File: config.mk
export PLATFORM = asap7
export DESIGN_NAME = fifo
export DESIGN_NICKNAME = d
export VERILOG_FILES = /design/src/rtl/fifo_pkg.sv /design/src/rtl/fifo_mem.sv /design/src/rtl/fifo.sv
export SDC_FILE = /design/constraint.sdc
export NUM_CORES = 1
export LEC_CHECK = 0
export BUFFER_PORTS_ARGS = -buffer_cell BUFx2_ASAP7_75t_R
export CAP_MARGIN = 20
export CORE_ASPECT_RATIO = 1.25
export CORE_UTILIZATION = 35
export CORNER = TC
export DETAILED_ROUTE_END_ITERATION = 7
export PLACE_DENSITY = 0.57
export SLEW_MARGIN = 5
export SYNTH_ARGS = -nofsm -noshare
export SYNTH_HDL_FRONTEND = slang
export SYNTH_SLANG_ARGS = --single-unit
File: constraint.sdc
# times in ps, capacitances in fF
create_clock -name clk -period 550 [get_ports clk]
set_input_delay 27.5 -clock clk [delete_from_list [all_inputs] [get_ports clk]]
set_output_delay 27.5 -clock clk [all_outputs]
set_load 0.5 [all_outputs]
File: src/rtl/fifo_pkg.sv
// rtl/fifo_pkg.sv - default constants and sizing helper shared by the fifo slice
//
// Purpose : holds the default geometry of the fifo and the occupancy
//           counter width function used by fifo and fifo_mem.
package fifo_pkg;

  localparam int FIFO_DATA_W     = 4;
  localparam int FIFO_DEPTH      = 9;
  localparam int FIFO_ALFULL_CNT = 5;

  // Occupancy runs 0..depth inclusive, so it needs one more code than depth.
  function automatic int cnt_width(input int depth);
    return $clog2(depth + 1);
  endfunction

  // Pointer width; a depth of 1 would otherwise yield a zero-width pointer.
  function automatic int ptr_width(input int depth);
    return (depth > 1) ? $clog2(depth) : 1;
  endfunction

endpackage

File: src/rtl/fifo_mem.sv
// rtl/fifo_mem.sv - DEPTH x DATA_W register array, one write port, one registered read port
//
// Purpose : storage for fifo. The array itself is not reset; only the read
//           data register is, so dout comes out of reset as zero.
// Ports   : clk, rst_n     - clock, asynchronous active-low reset
//           wr_en/wr_addr/wr_data - write port, stored on rising edge
//           rd_en/rd_addr  - read request, rd_data loaded on rising edge
//           rd_data        - registered read data, holds when rd_en is low
module fifo_mem
  import fifo_pkg::*;
#(
  parameter int DATA_W = FIFO_DATA_W,
  parameter int DEPTH  = FIFO_DEPTH,
  parameter int AW     = ptr_width(FIFO_DEPTH)
) (
  input  logic              clk,
  input  logic              rst_n,
  input  logic              wr_en,
  input  logic [AW-1:0]     wr_addr,
  input  logic [DATA_W-1:0] wr_data,
  input  logic              rd_en,
  input  logic [AW-1:0]     rd_addr,
  output logic [DATA_W-1:0] rd_data
);

  logic [DATA_W-1:0] mem [DEPTH];

  always_ff @(posedge clk) begin
    if (wr_en) begin
      mem[wr_addr] <= wr_data;
    end
  end

  always_ff @(posedge clk or negedge rst_n) begin
    if (!rst_n) begin
      rd_data <= '0;
    end else if (rd_en) begin
      rd_data <= mem[rd_addr];
    end
  end

endmodule

File: src/rtl/fifo.sv
// rtl/fifo.sv - single-clock synchronous fifo with registered status flags
//
// Purpose : first-in first-out buffer of DEPTH entries of DATA_W bits.
//           Optional macro FIFO_ERR_FLAGS_EN adds sticky ovf/udf outputs.
// Ports   : clk, rst_n     - clock, asynchronous active-low reset
//           din, wr_en     - write data / request (dropped when full)
//           rd_en          - read request (ignored when empty)
//           dout           - registered read data, 1-cycle latency
//           buf_empty      - occupancy == 0
//           buf_full       - occupancy == DEPTH
//           alfull         - occupancy >= ALFULL_CNT
//           ovf, udf       - (FIFO_ERR_FLAGS_EN only) sticky dropped-write /
//                            ignored-read indicators, cleared by reset
module fifo
  import fifo_pkg::*;
#(
  parameter int DATA_W     = FIFO_DATA_W,
  parameter int DEPTH      = FIFO_DEPTH,
  parameter int ALFULL_CNT = FIFO_ALFULL_CNT
) (
  input  logic              clk,
  input  logic              rst_n,
  input  logic [DATA_W-1:0] din,
  input  logic              wr_en,
  input  logic              rd_en,
  output logic [DATA_W-1:0] dout,
  output logic              buf_empty,
  output logic              buf_full,
  output logic              alfull
`ifdef FIFO_ERR_FLAGS_EN
  ,
  output logic              ovf,
  output logic              udf
`endif
);

  localparam int AW = ptr_width(DEPTH);
  localparam int CW = cnt_width(DEPTH);

  logic [AW-1:0] wr_ptr;
  logic [AW-1:0] rd_ptr;
  logic [CW-1:0] count;
  logic [CW-1:0] count_nxt;
  logic          wr_acc;
  logic          rd_acc;

  // Acceptance uses the registered flags, i.e. the pre-edge occupancy, so a
  // write on a full fifo is dropped even if a read frees a slot that cycle.
  assign wr_acc = wr_en && !buf_full;
  assign rd_acc = rd_en && !buf_empty;

  always_comb begin
    count_nxt = count;
    case ({wr_acc, rd_acc})
      2'b10:   count_nxt = count + CW'(1);
      2'b01:   count_nxt = count - CW'(1);
      default: count_nxt = count;
    endcase
  end

  // Flags are computed from the next occupancy so they track the counter on
  // the same edge instead of lagging it by a cycle.
  always_ff @(posedge clk or negedge rst_n) begin
    if (!rst_n) begin
      wr_ptr    <= '0;
      rd_ptr    <= '0;
      count     <= '0;
      buf_empty <= 1'b1;
      buf_full  <= 1'b0;
      alfull    <= 1'b0;
    end else begin
      if (wr_acc) begin
        wr_ptr <= (wr_ptr == AW'(DEPTH - 1)) ? '0 : wr_ptr + AW'(1);
      end
      if (rd_acc) begin
        rd_ptr <= (rd_ptr == AW'(DEPTH - 1)) ? '0 : rd_ptr + AW'(1);
      end
      count     <= count_nxt;
      buf_empty <= (count_nxt == '0);
      buf_full  <= (count_nxt == CW'(DEPTH));
      alfull    <= (count_nxt >= CW'(ALFULL_CNT));
    end
  end

`ifdef FIFO_ERR_FLAGS_EN
  always_ff @(posedge clk or negedge rst_n) begin
    if (!rst_n) begin
      ovf <= 1'b0;
      udf <= 1'b0;
    end else begin
      if (wr_en && buf_full) begin
        ovf <= 1'b1;
      end
      if (rd_en && buf_empty) begin
        udf <= 1'b1;
      end
    end
  end
`endif

  fifo_mem #(
    .DATA_W (DATA_W),
    .DEPTH  (DEPTH),
    .AW     (AW)
  ) u_mem (
    .clk     (clk),
    .rst_n   (rst_n),
    .wr_en   (wr_acc),
    .wr_addr (wr_ptr),
    .wr_data (din),
    .rd_en   (rd_acc),
    .rd_addr (rd_ptr),
    .rd_data (dout)
  );

endmodule

## Word-level counts from Yosys, hierarchy flattened

Memories as Yosys holds them, arrays and structs flattened. A register that Yosys moved wholly into a read port is not among the register bits.
Index checks and enable logic that the tools add are counted.

- Equality and inequality tests: 5
- Add/subtract/negate cells: 4
- Muxes and demuxes: 5
- Magnitude comparators: 1
- Reduce and logical (&&, ||, !) cells: 6

Operator list:

| operator | number |
|---|---|
| 4-bit by 1-bit adder with 4-bit output (second input constant) | 3 |
| 4-bit == test (second input constant) | 3 |
| 4-bit 2-to-1 mux | 2 |
| 4-bit case mux with 2 select lines | 1 |
| 4-bit by 3-bit greater-or-equal comparator with 1-bit output (second input constant) | 1 |
| 4-bit zero test | 1 |
| 4-bit by 1-bit subtractor with 4-bit output (second input constant) | 1 |
| 1-bit zero test | 3 |
| 2-bit by 1-bit == test with 1-bit output (second input constant) | 1 |
| 2-bit == test (second input constant) | 1 |
| 1-bit logical AND | 2 |
| 1-bit 2-to-1 mux | 2 |

- Bits in registers: 15
- RAM bits: 36
- Memories kept: 1

Memory list:

| memory | depth | bits a word | read ports | clocked after Yosys merged registers in | write ports | line | RTL |
|---|---|---|---|---|---|---|---|
| u_mem.mem | 9 | 4 | 1 | 1 | 1 | fifo_mem.sv:26 | `logic [DATA_W-1:0] mem [DEPTH];` |

## Longest topological paths before layout

Gate-level depths: netlist of run 1.

- Depth after elaboration: 5
- Gate-level depth with buffers: 8
- Mapped depth without buffers: 8

## By module

A second synthesis of run 1 with hierarchy kept.

- Cells, all modules: 307
- Area total of the unflattened synthesis: 41.640 µm²

By module, submodules not included:

| module | area each (µm²) | cells an instance | instances | sequential area each (µm²) |
|---|---|---|---|---|
| fifo_mem | 28.227 | 209 | 1 | 12.014 |
| fifo | 13.414 | 98 | 1 | 5.686 |

## Worst setup path after synthesis of run 1

Ideal clock, no wire load.

- Path type: flip-flop to flip-flop
- Start: register buf_empty
- End: register alfull
- Path buffers: 0
- Required time: 531.3 ps
- Data arrival time: 246.5 ps
- Path slack: 284.8 ps
- Stages on the path, launching flop included: 9
- Library setup time: 18.7 ps
- Cell sequence: DFFASRHQNx1 -> AND2x4 -> AND2x4 -> FAx1 -> AND3x1 -> AO21x1 -> XOR2x2 -> INVx2 -> AO21x2

- Word-level cells in the longest chain between the ends: 5

Ends and longest elaborated chain:

| item | line | RTL |
|---|---|---|
| start: declaration | fifo.sv:27 | `output logic buf_empty,` |
| start signal: assignment | fifo.sv:79 | `buf_empty <= (count_nxt == '0);` |
| 1-bit zero test * | fifo.sv:50 | `assign rd_acc = rd_en && !buf_empty;` |
| 1-bit logical AND * | fifo.sv:50 |  |
| 2-bit by 1-bit == test with 1-bit output or 2-bit == test (tied branches) | fifo.sv:54 | `case ({wr_acc, rd_acc})` |
| 4-bit case mux with 2 select lines * | fifo.sv:54 |  |
| net count_nxt[2] | fifo.sv:43 | `logic [CW-1:0] count_nxt;` |
| 4-bit by 3-bit greater-or-equal comparator with 1-bit output * | fifo.sv:81 | `alfull <= (count_nxt >= CW'(ALFULL_CNT));` |
| end signal: assignment | fifo.sv:81 |  |
| end: declaration | fifo.sv:29 | `output logic alfull` |

The timed path passes the listed nets; every way through them passes the cells marked *.
A chain may end at the register's enable or synchronous reset.

==> metrics.md, run 1 <==
| Metric | Value |
|---|---|
| Fin crit share | `a little over three fifths` |
| Slew @ Worst Pin | `approximately 140 ps` |
| Vias in the first global route | `2,290` |
| Die width | `11.5 um` |
| # H-tree levels | `2` |
| Dpl ws | `207 ps` |
| Crit start category | `register` |
| Yosys top cell area share | `26.4%` |
| Root Buffer | `BUFx4` |
| Final Critical Period | `344 ps` |
| # resized after CTS | `0` |
| CTS hold repair buffers | `5` |
| Normalized max-slew margin | `a little over half` |
| CTS tree | `done` |
| Arrival time at the worst endpoint | `387 ps` |
| Number of diodes | `0` |
| Initial cell density of the core | `36.1%` |
| DRT M2 WL | `282 um` |
| Multi-input logic area | `~19 um^2` |
| Final Hold Fails | `0` |
| Final #Nets | `between 300 and 400` |
| Final Non-Filler Cells | `400` |
| CP Data Required Time | `593 ps` |
| Post-synth top cells | `AO21x1, DFFHQNx1, NOR2x1, OA21x2` |
| Top post-synthesis cells by area | `DFFHQNx1, DFFASRHQNx1, AO21x1` |
| Vias per cell | `between 6 and 7` |
| Hold Slack | `2.13 ps` |
| Num rows | `43` |
| Most common cell in the netlist | `AO21x1` |
| Deepest clock path buffer count | `2` |
| Worst skew pair latency | `60 ps` |
| Post-CTS Setup Inserts | `0` |
| Die ar. | `161 um^2` |
| Routed WL per cell | `about 1.8 um` |
| Flip-flop and latch count after synthesis | `55` |
| RSZ-0062 raised after global routing | `false` |
| Run status | `complete, no violations` |
| Layout Utilization | `around two fifths` |
| Pin count of the biggest net entering global routing | `22` |
| Distinct cells, synth | `37` |
| GPL Wtd Cong | `0.544` |
| GRT Util Overall | `5.68%` |
| Cell area after synthesis | `39.8 um^2` |
| First-pass GRT wire length | `between 1 and 1.5 mm` |
| Die Y | `13.9 um` |
| Detailed placement HPWL | `532 um` |
| Peak supply drop | `3.17 mV` |
| Final worst slack | `206 ps` |
| Placeable Area | `approximately 110 um^2` |
| M4 wire length | `around 26 um` |
| FMAX | `2910 MHz` |
| Register area share after synthesis | `between 40% and 50%` |
| FF/Latch Area | `17.7 um^2` |
| Clk sinks | `55` |
| I/O Buffers | `14` |
| Crit path max fanout | `21` |
| I/O pins | `15` |
| Dpl cells | `between 300 and 400` |
| DRC | `0` |
| Area Overhead vs Synth | `8.21%` |
| Ys async rst share | `about a third` |
| Max cap viols | `0` |
| Post-synth top flop | `DFFHQNx1` |
| Kind of end point of the critical path | `register` |
| Hold Crit Class | `in2reg` |
| Pins Over Slew Limit | `0` |
| Fillers | `544` |
| Pwr dens | `14,700 nW/um^2` |
| M3 wire length | `376 um` |
| Total Power | `0.633 mW` |
| Mapped Cells | `293` |
| Setup-failing EPs final | `0` |
| Design area | `43.1 um^2` |
| Layout cell share with drive strength beyond 1 | `27.1%` |
| Clock Pin Slew Worst Setup and Hold Paths | `29 ps` |
| Most area-hungry cell type in the Yosys netlist | `DFFHQNx1` |
| Total grt overflow | `0` |
| Num CTS Buffers | `5` |
| Synth warn | `1` |
| Skew final | `4.28 ps` |
| Kind of critical path | `reg2reg` |
| Antenna Nets Post-Route | `0` |
| Syn_area_per_cell | `0.136 um^2` |
| Routed vias | `2,479` |
| Drt total wl | `about 720 um` |
| Leak | `29.5 nW` |
| Fin Setup TNS | `0 ps` |
| Initial DRT Pass Iterations | `3` |
| Starting DRT DRC Count | `67` |
| Area after DPL | `41.9 um^2` |
## area by class of cell
class                   count  share of cell area (%)
tie cells                  19                    1.93
clock inverters             1                   0.102
well taps                  86                    5.82
flip-flops and latches     55                    41.1
clock buffers               7                    1.83
inverters                  21                    2.17
repair buffers             19                    3.22
multi-input cells         192                    43.8
## path summary, 6_finish.rpt
path,cells past startpoint,startpoint,end,slack (ps)
worst max-delay path,5,rd_ptr[0],u_mem.rd_data[3],206
worst min-delay path,2,din[2],u_mem.mem[8][2],2
worst max register to register,5,rd_ptr[0],u_mem.rd_data[3],206
worst min register to register,1,count[3],count[3],63
max in group asynchronous,5,rst_n,u_mem.rd_data[2],485
min in group asynchronous,5,rst_n,buf_empty,15
## layer usage
layer | GRT usage, % | share of wire, %
M6 | 0 | 0
M7 | 0 | 0
M4 | 1.26 | 3.6
M2 | 11.7 | 39
M5 | 2.79 | 4.5
M3 | 11.9 | 52
## worst max-delay path, cell delays in order, from the launching register on
cell and delay [ps]:
DFFASRHQNx1 121, INVx1 80, AND4x1 38, AO221x1 31, OR4x1 40, OAI21x1 13
## kinds of logic (layout without fill, tap and decap cells)
group	after synthesis	after routing	share of synthesized area [%]
and+or+nand+nor	106	106	24.7
DFF	55	55	44.5
adders and majority gates	1	1	0.513
buffers and inverters	45	48	7.99
AOI/OAI and AO/OA	79	79	19.7
other	1	19	0.110
xor gates and xnor gates	6	6	2.46
## power breakdown
group	switching (mW)	leakage [nW]	internal (mW)
Combinational	0.121	16.9	0.159
Sequential	0.0676	11.6	0.222
Clock	0.0364	0.998	0.0263
Total	0.225	29.5	0.408
## registers in the layout (all words and copies together) (netlist names)
register,count
buf_full,1
buf_empty,1
count,4
alfull,1
wr_ptr,4
u_mem.mem,36
rd_ptr,4
u_mem.rd_data,4
## cell usage in the layout (no fill, tap or decap), drive strengths merged, types with 3 or more instances in the layout
master,synthesis,routed
NAND2,21,21
OR4,3,3
TIEHI,1,19
OA21,28,28
BUF,24,26
AND3,11,11
OR3,14,14
DFFHQN,36,36
DFFASRHQN,19,19
AO21,38,38
XNOR2,5,5
AO32,3,3
AND2,14,14
AND4,10,10
NOR2,29,29
OAI21,3,3
INV,21,22
OA211,3,3
Note: power is estimated with default switching activity, not from simulation.
==> run 2, diff against run 1 <==
Clock period 550 ps to 340 ps, I/O delays scaled along.
==> run 2 against run 1 <==
  * Final cell count increased by 2.0%
  * Non-clock buffer count increased by 8
  * Clock power increased by 63%
  * Register-to-register slack got worse by 150 ps
  * Critical endpoint is now buf_full
  * Largest power group is now combinational cells
  * Highest routed layer unchanged
==> metrics.md, run 2 (same netlist as run 1, synthesis figures left out) <==
| Metric | Value |
|---|---|
| Kind of end point of the critical path | `register` |
| Antenna Nets Post-Route | `0 (unchanged)` |
| Max Used Layer | `M5` |
| Placeable Area | `110 um^2 (unchanged)` |
| GPL Wtd Cong | `0.538 (-1.1%)` |
| Total Power | `1.04 mW (+64%)` |
| Area after DPL | `42.2 um^2 (+0.84%)` |
| Hold Path Stages | `3 (+1)` |
| Pin count of the biggest net entering global routing | `20 (-9.1%)` |
| Hold Crit Class | `in2reg` |
| I/O Buffers | `14 (unchanged)` |
| Clock Pin Slew Worst Setup and Hold Paths | `29 ps (about the same)` |
| M3 wire length | `391 um (+4.0%)` |
| Fin Setup TNS | `0 ps (unchanged)` |
| FMAX | `3470 MHz (+19%)` |
| Final #Nets | `330 (+2.5%)` |
| Initial DRT Pass Iterations | `3 (unchanged)` |
| Biggest register | `u_mem.mem` |
| Worst r2r path cells | `7 (+2)` |
| Deepest clock path buffer count | `2 (unchanged)` |
| Routed vias | `2,571 (+3.7%)` |
| # H-tree levels | `2 (unchanged)` |
| Crit path max fanout | `11 (-48%)` |
| Starting DRT DRC Count | `66 (-1.5%)` |
| Max reg flops | `36 (unchanged)` |
| DRC | `0 (unchanged)` |
| Kind of critical path | `reg2reg` |
| Setup-failing EPs final | `0 (unchanged)` |
| I/O pins | `15 (unchanged)` |
| Number of diodes | `0 (unchanged)` |
| Initial cell density of the core | `36.1% (unchanged)` |
| Die width | `11.5 um (unchanged)` |
| Hold Slack | `8.90 ps (+6.77 ps)` |
| Run status | `complete, no violations` |
| Die ar. | `161 um^2 (unchanged)` |
| Die Y | `13.9 um (unchanged)` |
| Root Buffer | `BUFx4` |
| Final Hold Fails | `0 (unchanged)` |
| Num rows | `43 (unchanged)` |
| Final Critical Period | `288 ps (-56.0 ps)` |
| Crit start category | `register` |
| Slew @ Worst Pin | `114 ps (-30.6 ps)` |
| Vias per cell | `6.30 (+1.7%)` |
| Fin crit share | `84.7% (+22 points)` |
| Total grt overflow | `0 (unchanged)` |
| Clk sinks | `55 (unchanged)` |
| Commonest non-fill, non-tap cell in the layout | `AO21x1` |
| Worst skew pair latency | `59 ps (about the same)` |
| Max cap viols | `0 (unchanged)` |
| Normalized max-slew margin | `64.4% (+9.6 points)` |
| RSZ-0062 raised after global routing | `false` |
| GRT Util Overall | `5.66% (-0.021 points)` |
| Post-CTS Setup Inserts | `0 (unchanged)` |
| Detailed placement HPWL | `533 um (+0.24%)` |
| Commonest cells after routing, fill and taps aside | `AO21x1, DFFHQNx1, OA21x2, NOR2x1, BUFx2` |
| Skew final | `4.21 ps (-0.0729 ps)` |
| Pwr dens | `23,800 nW/um^2 (+62%)` |
| Layout cell share with drive strength beyond 1 | `29.2% (+2.1 points)` |
| First-pass GRT wire length | `1.16 mm (+1.4%)` |
| Design area | `43.7 um^2 (+1.6%)` |
| Pins Over Slew Limit | `0 (unchanged)` |
| Leak | `30.3 nW (+2.7%)` |
| Routed WL per cell | `1.77 um (-1.6%)` |
| CP Data Required Time | `384 ps (-209 ps)` |
| Arrival time at the worst endpoint | `332 ps (-55 ps)` |
| Vias in the first global route | `2,426 (+5.9%)` |
| Peak supply drop | `6.42 mV (+100%)` |
| DRT M2 WL | `276 um (-2.1%)` |
| Drt total wl | `721 um (+0.42%)` |
| M4 wire length | `30 um (+15%)` |
| Area Overhead vs Synth | `9.93%` |
| Num CTS Buffers | `5 (unchanged)` |
| CTS tree | `done` |
==> run 2: metal layers <==
layer  GRT usage (%)  vias up
M7                 0        -
M6                 0        0
M5              2.20        0
M4             0.991       15
M3              12.7       93
M2              11.5     1444
M1                 -     1019
==> run 2: timing repair <==
item                      CTS  global route
gates resized for setup     0             0
hold buffers                9             0
hold endpoints to repair   55             0
==> run 2: area by class of cell <==
class,instances,area (um^2)
sequential,55,17.7
tap,86,2.51
inverter,21,0.933
clock buffer,8,0.875
fill,579,66.6
multi-input combinational,192,18.9
timing repair buffer,27,2.03
tie,19,0.831
==> run 2: worst paths after layout <==
path | end | slack [ps] | startpoint
worst max-delay path | buf_full | 52 | buf_full
worst min-delay path | u_mem.mem[8][2] | 9 | din[2]
worst max register to register | buf_full | 52 | buf_full
worst min register to register | count[3] | 63 | count[3]
max in group asynchronous | buf_empty | 280 | rst_n
min in group asynchronous | count[1] | 11 | rst_n
==> run 2: power by group <==
part | switching, mW | total [mW] | internal (mW)
Clock | 0.0572 | 0.102 | 0.0449
Combinational | 0.225 | 0.491 | 0.266
Sequential | 0.0880 | 0.448 | 0.360
Total | 0.370 | 1.04 | 0.671
==> run 2: worst max-delay path, stage by stage, from the launching register on <==
cell and delay (ps):
DFFASRHQNx1 76, NAND2x2 38, AND2x4 30, FAx1 20
AND3x1 22, AO21x1 23, XOR2x2 36, AND3x2 27
==> run 2: per-stage QoR <==
| step | cells | setup slack [ps] | utilization, % |
|---|---|---|---|
| 2_1_floorplan | 311 | 74.8 | - |
| 3_3_place_gp | 391 | 54.5 | 38.3 |
| 3_5_place_dp | 391 | 52.4 | 38.3 |
| 4_1_cts | 408 | 50.6 | 39.6 |
| 5_1_grt | 408 | 41.6 | 39.6 |
| 6_report | 408 | 52.2 | 39.6 |
==> run 3, diff against run 2 <==
Settings changed: PLACE_DENSITY 0.57 to 0.58.
Clock period 340 ps to 260 ps, I/O delays scaled along.
==> run 3 against run 2 <==
  * The flow now finishes with violations (negative setup slack)
  * Critical path depth rose by 1
  * Largest power group unchanged
  * Largest cell class unchanged
  * Combinational power grew 48%
  * Clock power increased by 37%
  * First-iteration DRC count is 3.0% lower
  * Flip-flop and latch count stayed put
==> metrics.md, run 3 (same netlist as run 1, synthesis figures left out) <==
| Metric | Value |
|---|---|
| Run status | `complete, but fails checks` |
| Failing checks | `negative setup slack` |
| Final Hold Fails | `0 (unchanged)` |
| Pin count of the biggest net entering global routing | `20 (unchanged)` |
| Normalized max-slew margin | `72.7% (+8.3 points)` |
| Root Buffer | `BUFx4` |
| Pwr dens | `31,200 nW/um^2 (+31%)` |
| Number of diodes | `0 (unchanged)` |
| I/O pins | `15 (unchanged)` |
| Area Overhead vs Synth | `15.6%` |
| Arrival time at the worst endpoint | `315 ps (-17 ps)` |
| Hold Crit Class | `in2reg` |
| Setup-failing EPs final | `3 (+3)` |
| Commonest non-fill, non-tap cell in the layout | `AO21x1` |
| Final Critical Period | `267 ps (-20.4 ps)` |
| Max cap viols | `0 (unchanged)` |
| CP Data Required Time | `308 ps (-77 ps)` |
| Initial DRT Pass Iterations | `3 (unchanged)` |
| DRC | `0 (unchanged)` |
| Deepest clock path buffer count | `2 (unchanged)` |
| Layout cell share with drive strength beyond 1 | `35.2% (+6.0 points)` |
| Hold Slack | `1.56 ps (-7.34 ps)` |
| Starting DRT DRC Count | `64 (-3.0%)` |
| Worst skew pair latency | `61 ps (+2 ps)` |
| Peak supply drop | `7.36 mV (+15%)` |
| Die ar. | `161 um^2 (unchanged)` |
| Fin crit share | `103% (+18 points)` |
| CTS tree | `done` |
| Die Y | `13.9 um (unchanged)` |
| Antenna Nets Post-Route | `0 (unchanged)` |
| Leak | `33.8 nW (+11%)` |
| Detailed placement HPWL | `540 um (+1.3%)` |
| Num CTS Buffers | `5 (unchanged)` |
| Routed WL per cell | `1.73 um (-2.4%)` |
| Final Non-Filler Cells | `430 (+5.4%)` |
| Crit path max fanout | `3 (-8)` |
| Max reg flops | `36 (unchanged)` |
| Skew final | `4.07 ps (-0.143 ps)` |
| Initial cell density of the core | `36.1% (unchanged)` |
| Commonest cells after routing, fill and taps aside | `AO21x1, DFFHQNx1, OA21x2, NOR2x1` |
| GPL Wtd Cong | `0.533 (-0.87%)` |
| Vias per cell | `6.10 (-3.2%)` |
| First-pass GRT wire length | `1.19 mm (+3.1%)` |
| Dpl cells | `410 (+4.9%)` |
| Clock Pin Slew Worst Setup and Hold Paths | `32 ps (+3 ps)` |
| # H-tree levels | `2 (unchanged)` |
| Kind of end point of the critical path | `register` |
| Pins Over Slew Limit | `0 (unchanged)` |
| Area after DPL | `44.0 um^2 (+4.4%)` |
| Kind of critical path | `reg2reg` |
| Vias in the first global route | `2,435 (+0.37%)` |
| Slew @ Worst Pin | `87.4 ps (-26.6 ps)` |
| Placeable Area | `110 um^2 (unchanged)` |
| Final #Nets | `352 (+6.7%)` |
| GRT Util Overall | `5.79% (+0.13 points)` |
| Num rows | `43 (unchanged)` |
| I/O Buffers | `14 (unchanged)` |
| Biggest register | `u_mem.mem` |
| Fillers | `575 (-0.69%)` |
| FMAX | `3740 MHz (+7.6%)` |
| Total grt overflow | `0 (unchanged)` |
| Crit start category | `register` |
| Routed vias | `2,623 (+2.0%)` |
| Drt total wl | `742 um (+2.9%)` |
| Final worst slack | `-7.46 ps (-59.6 ps)` |
| Dpl ws | `-4.40 ps (-56.8 ps)` |
| RSZ-0062 raised after global routing | `true` |
| Die width | `11.5 um (unchanged)` |
| Design area | `46.0 um^2 (+5.1%)` |
| Clk sinks | `55 (unchanged)` |
## run 3: final cells by class
type,count,area [um^2],share of cell area (%)
clock inverters,2,0.175,0.380
flip-flops and latches,55,17.7,38.5
tie cells,19,0.831,1.81
well taps,86,2.51,5.45
inverters,21,0.948,2.06
repair buffers,49,4.13,8.97
clock buffers,6,0.714,1.55
multi-input cells,192,19.0,41.3
## run 3: stage by stage
step                power [mW]  util [%]  setup TNS (ps)
floorplan                 1.17         -           -4.93
global placement          1.28      39.9               0
detailed placement        1.29      39.9           -12.9
CTS                       1.42      41.3           -17.7
global route              1.49      41.7           -45.6
finish                    1.43      41.7           -17.0
## run 3: timing repair
action | CTS | global route
resized for setup | 0 | 6
setup buffers | 0 | 3
gates cloned | 0 | 1
pin swaps | 0 | 2
endpoints found under the hold margin | 54 | 0
hold buffers | 8 | 0
setup endpoints to repair | 3 | 19
## run 3: final timing paths
| check | start | to | slack [ps] | cells after the start |
|---|---|---|---|---|
| setup reg to reg | buf_empty | alfull | -7 | 8 |
| setup / recovery | buf_empty | alfull | -7 | 8 |
| hold / removal | din[2] | u_mem.mem[8][2] | 2 | 3 |
| min in group asynchronous | rst_n | count[3] | 4 | 4 |
| hold reg to reg | count[3] | count[3] | 63 | 1 |
| max in group asynchronous | rst_n | buf_empty | 207 | 4 |
## run 3: layer usage
metal	share of wire, %	GRT usage [%]	routed length (um)
M2	41	12.6	302
M3	53	12.3	393
M4	3.1	1.14	23
M5	3.0	2.05	22
M6	0	0	0
M7	0	0	0
## run 3: worst max-delay path, cell delays in order, from the launching register on
cell and delay, ps:
DFFASRHQNx1 69, AND2x4 28, AND2x4 21, FAx1 25, AND3x1 31, AO21x1 18, XOR2x2 30, INVx2 12
AO21x2 21
## run 3: report_power, final
group	total, mW	switching (mW)	internal [mW]
logic	0.729	0.324	0.405
clock network	0.140	0.0842	0.0554
registers	0.566	0.0964	0.470
